File: src/rtl/pc_gen.sv
// Fetch PC register with priority redirect/stall/advance and an optional return-address stack.
// Define PC_RAS_EN to build the RAS; without it pred_call/pred_ret are ignored and the flags are tied.
module pc_gen #(
  parameter int                ADDR_W     = 32,
  parameter int                STALL_W    = 6,
  parameter logic [ADDR_W-1:0] RESET_PC   = '0,
  parameter int                INST_BYTES = 4,
  parameter int                RAS_DEPTH  = 4
) (
  input  logic               clk,
  input  logic               rst,
  input  logic [STALL_W-1:0] stall_state,
  input  logic [ADDR_W-1:0]  pc,
  input  logic               pred_call,
  input  logic               pred_ret,
  input  logic               ex_flag,
  input  logic [ADDR_W-1:0]  ex_target,
  output logic [ADDR_W-1:0]  pc_out,
  output logic               ras_empty,
  output logic               ras_full
);

  logic [ADDR_W-1:0] pc_nxt;

`ifdef PC_RAS_EN
  localparam int PTR_W = (RAS_DEPTH > 1) ? $clog2(RAS_DEPTH) : 1;
  localparam int CNT_W = $clog2(RAS_DEPTH + 1);

  logic [ADDR_W-1:0] ras_mem [RAS_DEPTH];
  logic [PTR_W-1:0]  top_ptr, top_ptr_nxt, ras_waddr;
  logic [CNT_W-1:0]  ras_cnt, ras_cnt_nxt;
  logic              ras_we;
  logic [ADDR_W-1:0] ret_addr;
  logic              ras_has;
  logic              unused_stall;

  assign unused_stall = ^stall_state[STALL_W-1:1];
  assign ret_addr     = pc_out + ADDR_W'(INST_BYTES);
  assign ras_has      = (ras_cnt != '0);

  always_comb begin
    pc_nxt      = pc_out;
    top_ptr_nxt = top_ptr;
    ras_cnt_nxt = ras_cnt;
    ras_we      = 1'b0;
    ras_waddr   = top_ptr;
    if (ex_flag) begin
      pc_nxt      = ex_target;
      ras_cnt_nxt = '0;
    end else if (!stall_state[0]) begin
      pc_nxt = pc;
      // A swap with an empty stack degenerates to a plain push.
      if (pred_call && (!pred_ret || !ras_has)) begin
        top_ptr_nxt = top_ptr + PTR_W'(1);
        ras_we      = 1'b1;
        ras_waddr   = top_ptr + PTR_W'(1);
        if (ras_cnt != CNT_W'(RAS_DEPTH))
          ras_cnt_nxt = ras_cnt + CNT_W'(1);
      end else if (pred_ret && ras_has) begin
        pc_nxt = ras_mem[top_ptr];
        if (pred_call) begin
          ras_we = 1'b1;
        end else begin
          top_ptr_nxt = top_ptr - PTR_W'(1);
          ras_cnt_nxt = ras_cnt - CNT_W'(1);
        end
      end
    end
  end

  always_ff @(posedge clk) begin
    if (rst) begin
      pc_out    <= RESET_PC;
      top_ptr   <= '0;
      ras_cnt   <= '0;
      ras_empty <= 1'b1;
      ras_full  <= 1'b0;
    end else begin
      pc_out    <= pc_nxt;
      top_ptr   <= top_ptr_nxt;
      ras_cnt   <= ras_cnt_nxt;
      ras_empty <= (ras_cnt_nxt == '0);
      ras_full  <= (ras_cnt_nxt == CNT_W'(RAS_DEPTH));
    end
  end

  // Stack contents are plain data: no reset, stale entries beyond the count are never read.
  always_ff @(posedge clk) begin
    if (ras_we)
      ras_mem[ras_waddr] <= ret_addr;
  end

`else
  logic unused_in;

  assign unused_in = ^stall_state[STALL_W-1:1] ^ pred_call ^ pred_ret;
  assign ras_empty = 1'b1;
  assign ras_full  = 1'b0;

  always_comb begin
    pc_nxt = pc;
    if (ex_flag)
      pc_nxt = ex_target;
    else if (stall_state[0])
      pc_nxt = pc_out;
  end

  always_ff @(posedge clk) begin
    if (rst)
      pc_out <= RESET_PC;
    else
      pc_out <= pc_nxt;
  end
`endif

endmodule

File: config.mk
export PLATFORM = asap7
export DESIGN_NAME = pc_gen
export DESIGN_NICKNAME = d
export VERILOG_FILES = /design/src/rtl/pc_gen.sv
export SDC_FILE = /design/constraint.sdc
export NUM_CORES = 1
export LEC_CHECK = 0
export ABC_AREA = 1
export BUFFER_PORTS_ARGS = -buffer_cell BUFx2_ASAP7_75t_R
export CAP_MARGIN = 25
export CORE_UTILIZATION = 24
export CORNER = TC
export DETAILED_ROUTE_END_ITERATION = 10
export HOLD_SLACK_MARGIN = 5.0
export SETUP_SLACK_MARGIN = 10.0
export SYNTH_ARGS = -nofsm -noshare
export SYNTH_HDL_FRONTEND = slang
export SYNTH_SLANG_ARGS = --single-unit
File: constraint.sdc
# times in ps, capacitances in fF
create_clock -name clk -period 240 [get_ports clk]
set_clock_uncertainty 20 [all_clocks]
set_input_delay 24 -clock clk [delete_from_list [all_inputs] [get_ports clk]]
set_output_delay 24 -clock clk [all_outputs]
set_load 1 [all_outputs]
File: asap7_excerpts/config.mk
# Some lines of asap7/config.mk
# A value set with ?= is a default, which the design's own settings replace.
export DONT_USE_CELLS          = *x1p*_ASAP7* *xp*_ASAP7*
export DONT_USE_CELLS          += SDF* ICG*
export PLACE_DENSITY ?= 0.60
export MIN_ROUTING_LAYER       ?= M2
export MIN_CLK_ROUTING_LAYER   ?= M4
export MAX_ROUTING_LAYER       ?= M7
File: asap7_excerpts/tech.lef
# Some lines of asap7/lef/asap7_tech_1x_201209.lef
LAYER M2
  TYPE ROUTING ;
  DIRECTION HORIZONTAL ;
  WIDTH 0.018 ;
  PITCH 0.045 0.036 ;
END M2
LAYER M3
  TYPE ROUTING ;
  DIRECTION VERTICAL ;
  PITCH 0.036 ;
  WIDTH 0.018 ;
END M3
LAYER M4
  TYPE ROUTING ;
  DIRECTION HORIZONTAL ;
  PITCH 0.048 ;
  WIDTH 0.024 ;
END M4
LAYER M5
  TYPE ROUTING ;
  DIRECTION VERTICAL ;
  PITCH 0.048 ;
  WIDTH 0.024 ;
END M5
LAYER M6
  TYPE ROUTING ;
  DIRECTION HORIZONTAL ;
  PITCH 0.064 ;
  WIDTH 0.032 ;
END M6
LAYER M7
  TYPE ROUTING ;
  DIRECTION VERTICAL ;
  PITCH 0.064 ;
  WIDTH 0.032 ;
  TYPE ROUTING ;
  DIRECTION VERTICAL ;
END M7
# Some lines of asap7/lef/asap7sc7p5t_28_R_1x_220121a.lef
SITE asap7sc7p5t
  CLASS CORE ;
  SIZE 0.054 BY 0.270 ;
END asap7sc7p5t
File: asap7_excerpts/setRC.tcl
# Some lines of asap7/setRC.tcl
# Resistance in kohm and capacitance in fF, per um of wire. Final timing uses extracted values instead.
set_layer_rc -layer M2 -resistance 4.62311E-02 -capacitance 1.84542E-01
set_layer_rc -layer M3 -resistance 3.63251E-02 -capacitance 1.53955E-01
set_layer_rc -layer M4 -resistance 2.03083E-02 -capacitance 1.89434E-01
set_layer_rc -layer M5 -resistance 1.93005E-02 -capacitance 1.71593E-01
set_layer_rc -layer M6 -resistance 1.18619E-02 -capacitance 1.76146E-01
set_layer_rc -layer M7 -resistance 1.25311E-02 -capacitance 1.47030E-01
set_wire_rc -signal -resistance 3.23151E-02 -capacitance 1.73323E-01
set_wire_rc -clock -resistance 5.13971E-02 -capacitance 1.44549E-01
File: asap7_excerpts/cells.lib
/* Parts of the Liberty data used for synthesis and timing (excerpt, values as in the source).
   Cells: for some kinds of gate, the type with the most total area after synthesis of run 1. It
   also covers part of the worst setup path after synthesis of run 1. Delay tables are given for
   some arcs of that path, cut to the rows and columns near its slews and loads. Of an arc's
   conditions, only those that set its delay on the path are kept. All files have the units and
   conditions of the first. Everything else is left out. */
/* asap7/lib/NLDM/asap7sc7p5t_AO_RVT_TT_nldm_211120.lib.gz */
library (asap7sc7p5t_AO_RVT_TT_nldm_211120) {
  delay_model : table_lookup;
  capacitive_load_unit (1,ff);
  leakage_power_unit : "1pW";
  time_unit : "1ps";
  voltage_unit : "1V";
  nom_temperature : 25;
  nom_voltage : 0.7;
  operating_conditions (PVT_0P7V_25C) {
    process : 1;
    temperature : 25;
    voltage : 0.7;
  }
  lu_table_template (delay_template_7x7_x1) {
    variable_1 : input_net_transition;
    variable_2 : total_output_net_capacitance;
  }
  cell (AOI21x1_ASAP7_75t_R) {
    area : 0.11664;
    leakage_power () {
      value : 126.959;
    }
    pin (Y) {
      direction : output;
      function : "(!A1 * !B) + (!A2 * !B)";
      timing () {
        related_pin : "B";
        timing_sense : negative_unate;
        timing_type : combinational;
        when : "(A1 * !A2)";
        cell_rise (delay_template_7x7_x1) {
          index_1 ("20, 40, 80");
          index_2 ("0.36, 0.72");
          values ( \
            "13.0771, 14.8806", \
            "16.8376, 19.17", \
            "21.7051, 24.8988" \
          );
        }
      }
    }
    pin (A1) {
      direction : input;
      capacitance : 1.11252;
    }
    pin (A2) {
      direction : input;
      capacitance : 0.963289;
    }
    pin (B) {
      direction : input;
      capacitance : 1.13437;
    }
  }
}
/* asap7/lib/NLDM/asap7sc7p5t_INVBUF_RVT_TT_nldm_220122.lib.gz */
library (asap7sc7p5t_INVBUF_RVT_TT_nldm_211120) {
  lu_table_template (delay_template_7x7_x1) {
    variable_1 : input_net_transition;
    variable_2 : total_output_net_capacitance;
  }
  cell (BUFx2_ASAP7_75t_R) {
    area : 0.0729;
    pin (Y) {
      direction : output;
      function : "A";
      timing () {
        related_pin : "A";
        timing_sense : positive_unate;
        timing_type : combinational;
        cell_fall (delay_template_7x7_x1) {
          index_1 ("5, 10, 20");
          index_2 ("2.88, 5.76, 11.52");
          values ( \
            "21.5177, 26.7805, 36.4587", \
            "23.2247, 28.4881, 38.1668", \
            "26.8191, 32.0155, 41.7962" \
          );
        }
      }
    }
    pin (A) {
      direction : input;
      capacitance : 0.534279;
    }
  }
}
/* asap7/lib/NLDM/asap7sc7p5t_SEQ_RVT_TT_nldm_220123.lib */
library (asap7sc7p5t_SEQ_RVT_TT_nldm_220123) {
  cell (DFFHQNx1_ASAP7_75t_R) {
    area : 0.2916;
    leakage_power () {
      value : 229.737;
    }
    pin (QN) {
      direction : output;
      function : "IQN";
    }
    pin (CLK) {
      direction : input;
      capacitance : 0.474736;
    }
    pin (D) {
      direction : input;
      capacitance : 0.558822;
    }
    ff (IQN,IQNN) {
      clocked_on : "CLK";
      next_state : "!D";
    }
  }
}
/* asap7/lib/NLDM/asap7sc7p5t_SIMPLE_RVT_TT_nldm_211120.lib.gz */
library (asap7sc7p5t_SIMPLE_RVT_TT_nldm_211120) {
  cell (AND2x2_ASAP7_75t_R) {
    area : 0.08748;
    leakage_power () {
      value : 149.786;
    }
    pin (Y) {
      direction : output;
      function : "(A * B)";
    }
    pin (A) {
      direction : input;
      capacitance : 0.483326;
    }
    pin (B) {
      direction : input;
      capacitance : 0.526322;
    }
  }
  cell (NAND2x1_ASAP7_75t_R) {
    area : 0.08748;
    leakage_power () {
      value : 91.2355;
    }
    pin (Y) {
      direction : output;
      function : "(!A) + (!B)";
    }
    pin (A) {
      direction : input;
      capacitance : 0.990183;
    }
    pin (B) {
      direction : input;
      capacitance : 0.990331;
    }
  }
}
-- Word level (Yosys, flattened, before mapping)
Cells that the tools add are included.
- equality and inequality tests: 1
- muxes and demuxes: 2
- operators with widths (operator ; count):
    $mux 32 ; 2
    $ne 2x1->1 const B ; 1
- register bits: 32
- bits of input ports: 75
- output and inout bits: 34
- logic and storage cells: 4

-- Logic depth before layout (Yosys ltp)
Gate-level depths: netlist of run 1.
- word-level depth: 2
- gate-level depth with buffers: 5
- mapped depth without buffers: 4

-- Least setup slack after synthesis of run 1
Ideal clock, no wire load.
- kind: input to register
- start: in rst
- end: reg pc_out[0]
- arrival: 104.6 ps
- data required time: 198.5 ps
- slack: 94.0 ps
- stages on the path: 3
- cell sequence: BUFx2 BUFx2 AOI21x1
- RTL lines (item ; RTL line ; source):
    start, declared ; 11 ; input logic rst,
    end signal, assigned ; 112 ; pc_out <= pc_nxt;
    end, declared ; 18 ; output logic [ADDR_W-1:0] pc_out,
No word-level cell between the ends.

-- Worst setup path after layout of run 1
- start: reg pc_out[10]
- end: out pc_out[10]
No word-level cell between the ends.

-- Use of the excerpt's cells after synthesis of run 1
- instances and area (library cell ; count ; total area (um2)):
    DFFHQNx1 ; 32 ; 9.331
    AOI21x1 ; 64 ; 7.465
    AND2x2 ; 32 ; 2.799
    NAND2x1 ; 22 ; 1.925
    BUFx2 ; 9 ; 0.656
    other types (8) ; 53 ; 4.287
    total ; 212 ; 26.463

-- Worst setup path after synthesis of run 1, arc by arc
Ideal clock, no wire load.
- kind: input to register
- arrival at the input port: 24.0 ps
- arcs (library cell ; pins ; edge in and out ; slew at the input (ps) ; fanout ; load (fF) ; cell delay (ps)):
    BUFx2 ; A to Y ; fall to fall ; 0.0 ; 5 ; 3.87 ; 21.6
    BUFx2 ; A to Y ; fall to fall ; 17.5 ; 10 ; 11.32 ; 40.6
    AOI21x1 ; B to Y ; fall to rise ; 41.8 ; 1 ; 0.56 ; 18.4
- arrival: 104.6 ps
- data required time: 198.5 ps
- slack: 93.9 ps

==> results of run 1 <==
cell usage in the layout (no fill, tap or decap), drive strengths merged:
| master | instances |
|---|---|
| NAND2 | 32 |
| TIEHI | 1 |
| BUF | 242 |
| INV | 33 |
| AOI21 | 64 |
| TIELO | 1 |
| AND2 | 32 |
| DFFHQN | 32 |
| NOR2 | 2 |
cell families after synthesis:
family	after synthesis	share of synthesized area (%)
AO/OA/AOI/OAI	64	28.21
other	2	0.3306
flip-flops	32	35.26
AND/OR/NAND/NOR	66	24.46
buffers and inverters	48	11.74
worst min-delay path by stage:
stage / to / slack, ps / depth (start not counted)
after floorplan: pc_out[0] / 11 / 2
after global placement: pc_out[3] / 31 / 3
after detailed placement: pc_out[29] / 31 / 3
after CTS: pc_out[13] / -27 / 3
after global routing: pc_out[31] / 14 / 4
final: pc_out[25] / 15 / 4
per-stage QoR:
| step | hold slack, ps | worst slack, ps | area, um^2 | total power, W |
|---|---|---|---|---|
| after floorplan | 11.26 | 93.95 | 26.46 | 0.0002380 |
| after global placement | 30.70 | 51.38 | 35.12 | 0.0002728 |
| after detailed placement | 31.13 | 51.14 | 35.12 | 0.0002734 |
| after CTS | -26.67 | 47.21 | 43.00 | 0.0003729 |
| after global routing | 14.16 | 40.21 | 44.96 | 0.0003926 |
| final | 14.73 | 49.50 | 44.96 | 0.0003761 |
power groups by stage:
| stage | Sequential (W) | Combinational [W] | Clock (W) |
|---|---|---|---|
| 2_1_floorplan | 0.000177 | 0.0000613 | 0 |
| 3_3_place_gp | 0.000177 | 0.0000960 | 0 |
| 3_5_place_dp | 0.000177 | 0.0000966 | 0 |
| 4_1_cts | 0.000170 | 0.000127 | 0.0000753 |
| 5_1_grt | 0.000171 | 0.000142 | 0.0000796 |
| 6_report | 0.000170 | 0.000135 | 0.0000712 |
worst reg2reg max path, delay by kind of cell (launching register included):
| kind | cells | stage delay, ps |
|---|---|---|
| compound gates | 2 | 28 |
| buf+inv | 2 | 38 |
| flops | 1 | 53 |
layer usage:
metal,vias to the layer above,track usage (%)
M7,-,0
M6,0,0
M5,0,1.976
M4,54,3.194
M3,127,11.41
M2,1253,9.737
M1,1102,-
cell type report:
type / count / share of cell area (%)
inverters: 33 / 3.243
flip-flops and latches: 32 / 20.75
well taps: 76 / 4.929
clock buffers: 5 / 0.8106
multi-input cells: 130 / 31.00
tie cells: 2 / 0.1946
repair buffers: 237 / 39.07
==> impl_metrics.toml, run 1 <==
[synthesis]
synthesis.area_um2 = 26.46
ys_top_cells_by_count = "AOI21x1, AND2x2, DFFHQNx1, INVx1, NAND2x1"
syn_inst = 212
synth_seq_area_share_pct = 35.26
ys_ff_latch = 32
synth_fp_nets = 287
synth-main-ff-cell = "DFFHQNx1"
synth_most_common_cell = "AOI21x1"
synth_top_area_share_pct = 35.26
synth_area_leader_cell = "DFFHQNx1"
syn_avg_cell_area_um2 = 0.1248
ys.warnings.count = 1
synth.distinct_cells = 13
async_flop_share_pct = 0
ys_top_cells_by_area = "DFFHQNx1, AOI21x1, AND2x2, NAND2x1, NAND2x2"

[cts]
cts-htree-levels = 2
cts.sinks = 32
clk_latency_ps = 49
cts_tree = "done"
cts_resized = 0
cts-buffers-inserted = 5
hold_buffers = 103
clockBufferDepth = 2
cts_setup_buffers = 0
path_clk_slew_ps = 29
cts-root-buf = "BUFx2"

[floorplanning]
die_h_um = 12.50
start_util_pct = 24.75
coreArea_um2 = 106.9
rows = 38
die-area_um2 = 156.3
io_pins = 109
die_width_um = 12.50

[cells_and_area]
stdcell_count = 515
drive_above_1_share_pct = 65.38
largest_reg_flops = 32
multi_input_area_um2 = 13.94
seq_area_um2 = 9.331
final_nets = 516
fin_util_pct = 42.05
area_growth_pct = 69.92
top_regs = "pc_out (32)"
fillCellCount = 526
antenna_cells = 0
top_register = "pc_out"

[placement]
dpl.cell_count = 380
dpl.hpwl_um = 464.1
globalplace.congestion = 0.5146
io_buffers = 99

[setup_path]
cp-end-kind = "primary output"
worst_ep_required_time_ps = 196
path_depth = 2
path_buf_inv = 2
critPathCapture = "pc_out[10]"
cp_cell_sequence = "INVx1 > BUFx2"
critPathLaunchType = "register"
rrSetupSlack_ps = 93
cpPeakStageDelay_ps = 53
crit_family = "flip-flops"
r2r_cells = 4
slowest_stage = "DFFHQNx1"
crit_fanout = 2
criticalPathCategory = "register to primary output"
cp.arrival_ps = 147
reg2reg_to = "pc_out[9]"
rr_startpoint = "pc_out[9]"
crit_path_start = "pc_out[10]"

[global_routing]
grt_use_total_pct = 5.399
grt_pass1_wl_um = 1080
grt_pass1_vias = 2682
grt_max_degree = 33
grt-ovfl-total = 0

[pwr]
p_comb_share_pct = 35.8
internal_power_w = 0.0002639
leakage_nw = 38.51
ir_worst_vdd_mv = 2.848
p_per_area_nw_per_um2 = 8364
p_sw_share_pct = 29.82
power_switching_w = 0.0001121
seqPwrFrac_pct = 45.3
clkPwrFrac_pct = 18.9

[detailed_routing]
route.detailed.drc = 0
viasPerCell = 4.924
vias = 2536
wl_per_cell_um = 1.334
finalWirelength_um = 687
drt_first_iter_violations = 20
highest_layer = "M5"
route.m4.wl_um = 73
wl_m3_um = 337
dr.pass1.iters = 3
final_antenna_net_count = 0
wl_m2_um = 231

[sta]
period_needed_ps = 190.5
max_slew_margin_pct = 74.42
setup_viol = 0
min_period_over_period_pct = 79.37
rsz0062_at_grt = "false"
hold_violations = 0
tightest_slew_ps = 81.86
finalSetupTns_ps = 0
maxSlewViolCount = 0
fmax_mhz = 5249

[run]
drv_cap = 0

[run_status]
status = "complete, no violations"

[worst_hold_path]
hold_path.class = "input pin to register"
hold_start = "rst"
No activity file was read; power rests on OpenSTA's default activity.
==> inputs of run 2 (changes only) <==
==> constraint.sdc (replaced) <==
# times in ps, capacitances in fF
create_clock -name clk -period 179 [get_ports clk]
set_clock_uncertainty 20 [all_clocks]
set_input_delay 17.9 -clock clk [delete_from_list [all_inputs] [get_ports clk]]
set_output_delay 17.9 -clock clk [all_outputs]
set_load 1 [all_outputs]
==> run 2 against run 1 <==
Effect of this change: global-route usage grew 0.39 points; critical path type unchanged; clock power up 71%; worst setup slack worse by 49 ps; critical path depth unchanged.
==> impl_metrics.toml, run 2 (synthesis gave the netlist of run 1 again) <==
[sta]
maxSlewViolCount = 0
min_period_over_period_pct = 99.69
fmax_mhz = 5604
setup_viol = 0
tightest_slew_ps = 61.13
rsz0062_at_grt = "true"
finalSetupTns_ps = 0
period_needed_ps = 178.4
max_slew_margin_pct = 80.90
hold_violations = 0
fin_ws_ps = 0.5506

[floorplanning]
io_pins = 109
rows = 38
start_util_pct = 24.75
die-area_um2 = 156.3
coreArea_um2 = 106.9
die_h_um = 12.50
die_width_um = 12.50

[setup_path]
worst_ep_required_time_ps = 141
critPathLaunchType = "register"
cp-end-kind = "primary output"
crit_fanout = 2
criticalPathCategory = "register to primary output"
cp.arrival_ps = 141

[placement]
dpl.hpwl_um = 467.7
io_buffers = 99
globalplace.congestion = 0.5075
dp_slack_ps = 9.468
dpl.cell_count = 381

[global_routing]
grt_max_degree = 33
grt-ovfl-total = 0
grt_pass1_wl_um = 1147
grt_use_total_pct = 5.792
grt_pass1_vias = 2858

[detailed_routing]
dr.pass1.iters = 3
wl_m3_um = 373
drt_first_iter_violations = 23
route.detailed.drc = 0
viasPerCell = 4.870
wl_m2_um = 251
vias = 2800
finalWirelength_um = 756
route.m4.wl_um = 80
final_antenna_net_count = 0
wl_per_cell_um = 1.315

[pwr]
p_sw_share_pct = 28.96
leakage_nw = 49.32
internal_power_w = 0.0004071
p_per_area_nw_per_um2 = 11180
ir_worst_vdd_mv = 3.838
seqPwrFrac_pct = 40.0
power_switching_w = 0.0001660
clkPwrFrac_pct = 21.3
p_comb_share_pct = 38.7

[cts]
cts-htree-levels = 2
clk_latency_ps = 51
cts.sinks = 32
clockBufferDepth = 2
path_clk_slew_ps = 31
cts_tree = "done"
cts-buffers-inserted = 5
cts-root-buf = "BUFx2"

[run_status]
status = "complete, no violations"

[cells_and_area]
final_nets = 573
seq_area_um2 = 9.331
fin_util_pct = 47.95
top_regs = "pc_out (32)"
final_common_cell = "BUFx2"
largest_reg_flops = 32
stdcell_count = 575
area_growth_pct = 93.77
final_cell_mix = "BUFx2, BUFx3, AOI21x1, AND2x2, DFFHQNx1"
fillCellCount = 539
multi_input_area_um2 = 14.06
antenna_cells = 0
drive_above_1_share_pct = 71.94
top_register = "pc_out"

[run]
drv_cap = 0

[worst_hold_path]
hold_path.class = "input pin to register"
## run 2: power by group through the flow
| stage | clock (W) | combinational, W | sequential (W) |
|---|---|---|---|
| 2_1_floorplan | 0 | 0.0000823 | 0.000237 |
| 6_report | 0.000122 | 0.000222 | 0.000229 |
| 3_5_place_dp | 0 | 0.000132 | 0.000237 |
| 3_3_place_gp | 0 | 0.000131 | 0.000237 |
| 4_1_cts | 0.000128 | 0.000195 | 0.000229 |
| 5_1_grt | 0.000135 | 0.000233 | 0.000230 |
## run 2: through the flow
stage / instance area [um^2] / hold WS [ps] / power, W
finish: 51.28 / 10.32 / 0.0005732
global route: 51.28 / 6.122 / 0.0005981
CTS: 46.61 / -35.20 / 0.0005518
detailed placement: 35.44 / 24.90 / 0.0003686
global placement: 35.44 / 24.49 / 0.0003680
floorplan: 26.46 / 5.158 / 0.0003190
## run 2: area by class of cell
cell class	instances	share of cell area (%)
flip-flops and latches	32	18.20
inverters	33	3.128
well taps	76	4.322
tie cells	2	0.1706
repair buffers	294	45.55
multi-input cells	130	27.41
clock buffers	8	1.223
## run 2: final timing paths
| check | from | end | slack (ps) | cells past startpoint |
|---|---|---|---|---|
| max | pc_out[25] | pc_out[25] | 0.6 | 2 |
| min | ex_target[3] | pc_out[3] | 10 | 6 |
| max reg2reg | pc_out[3] | pc_out[3] | 6 | 6 |
| min reg2reg | pc_out[14] | pc_out[14] | 64 | 4 |
## run 2: worst max-delay path, cell delays in order, from the launching register on
cell and delay, ps:
DFFHQNx1 54, INVx1 15, BUFx3 20
## run 2: layer usage
metal | part of all wire [%] | up-vias | GRT usage [%]
M5 | 6.7 | 0 | 2.599
M7 | 0 | - | 0
M6 | 0 | 0 | 0
M1 | - | 1219 | -
M4 | 11 | 53 | 3.168
M2 | 33 | 1386 | 10.37
M3 | 49 | 142 | 12.15
## run 2: timing repair
action	CTS	global route
endpoints found under the setup margin	32	34
hold buffers	103	43
gates resized for setup	40	14
setup buffers	28	14
pin swaps	1	6
hold endpoints to repair	32	24
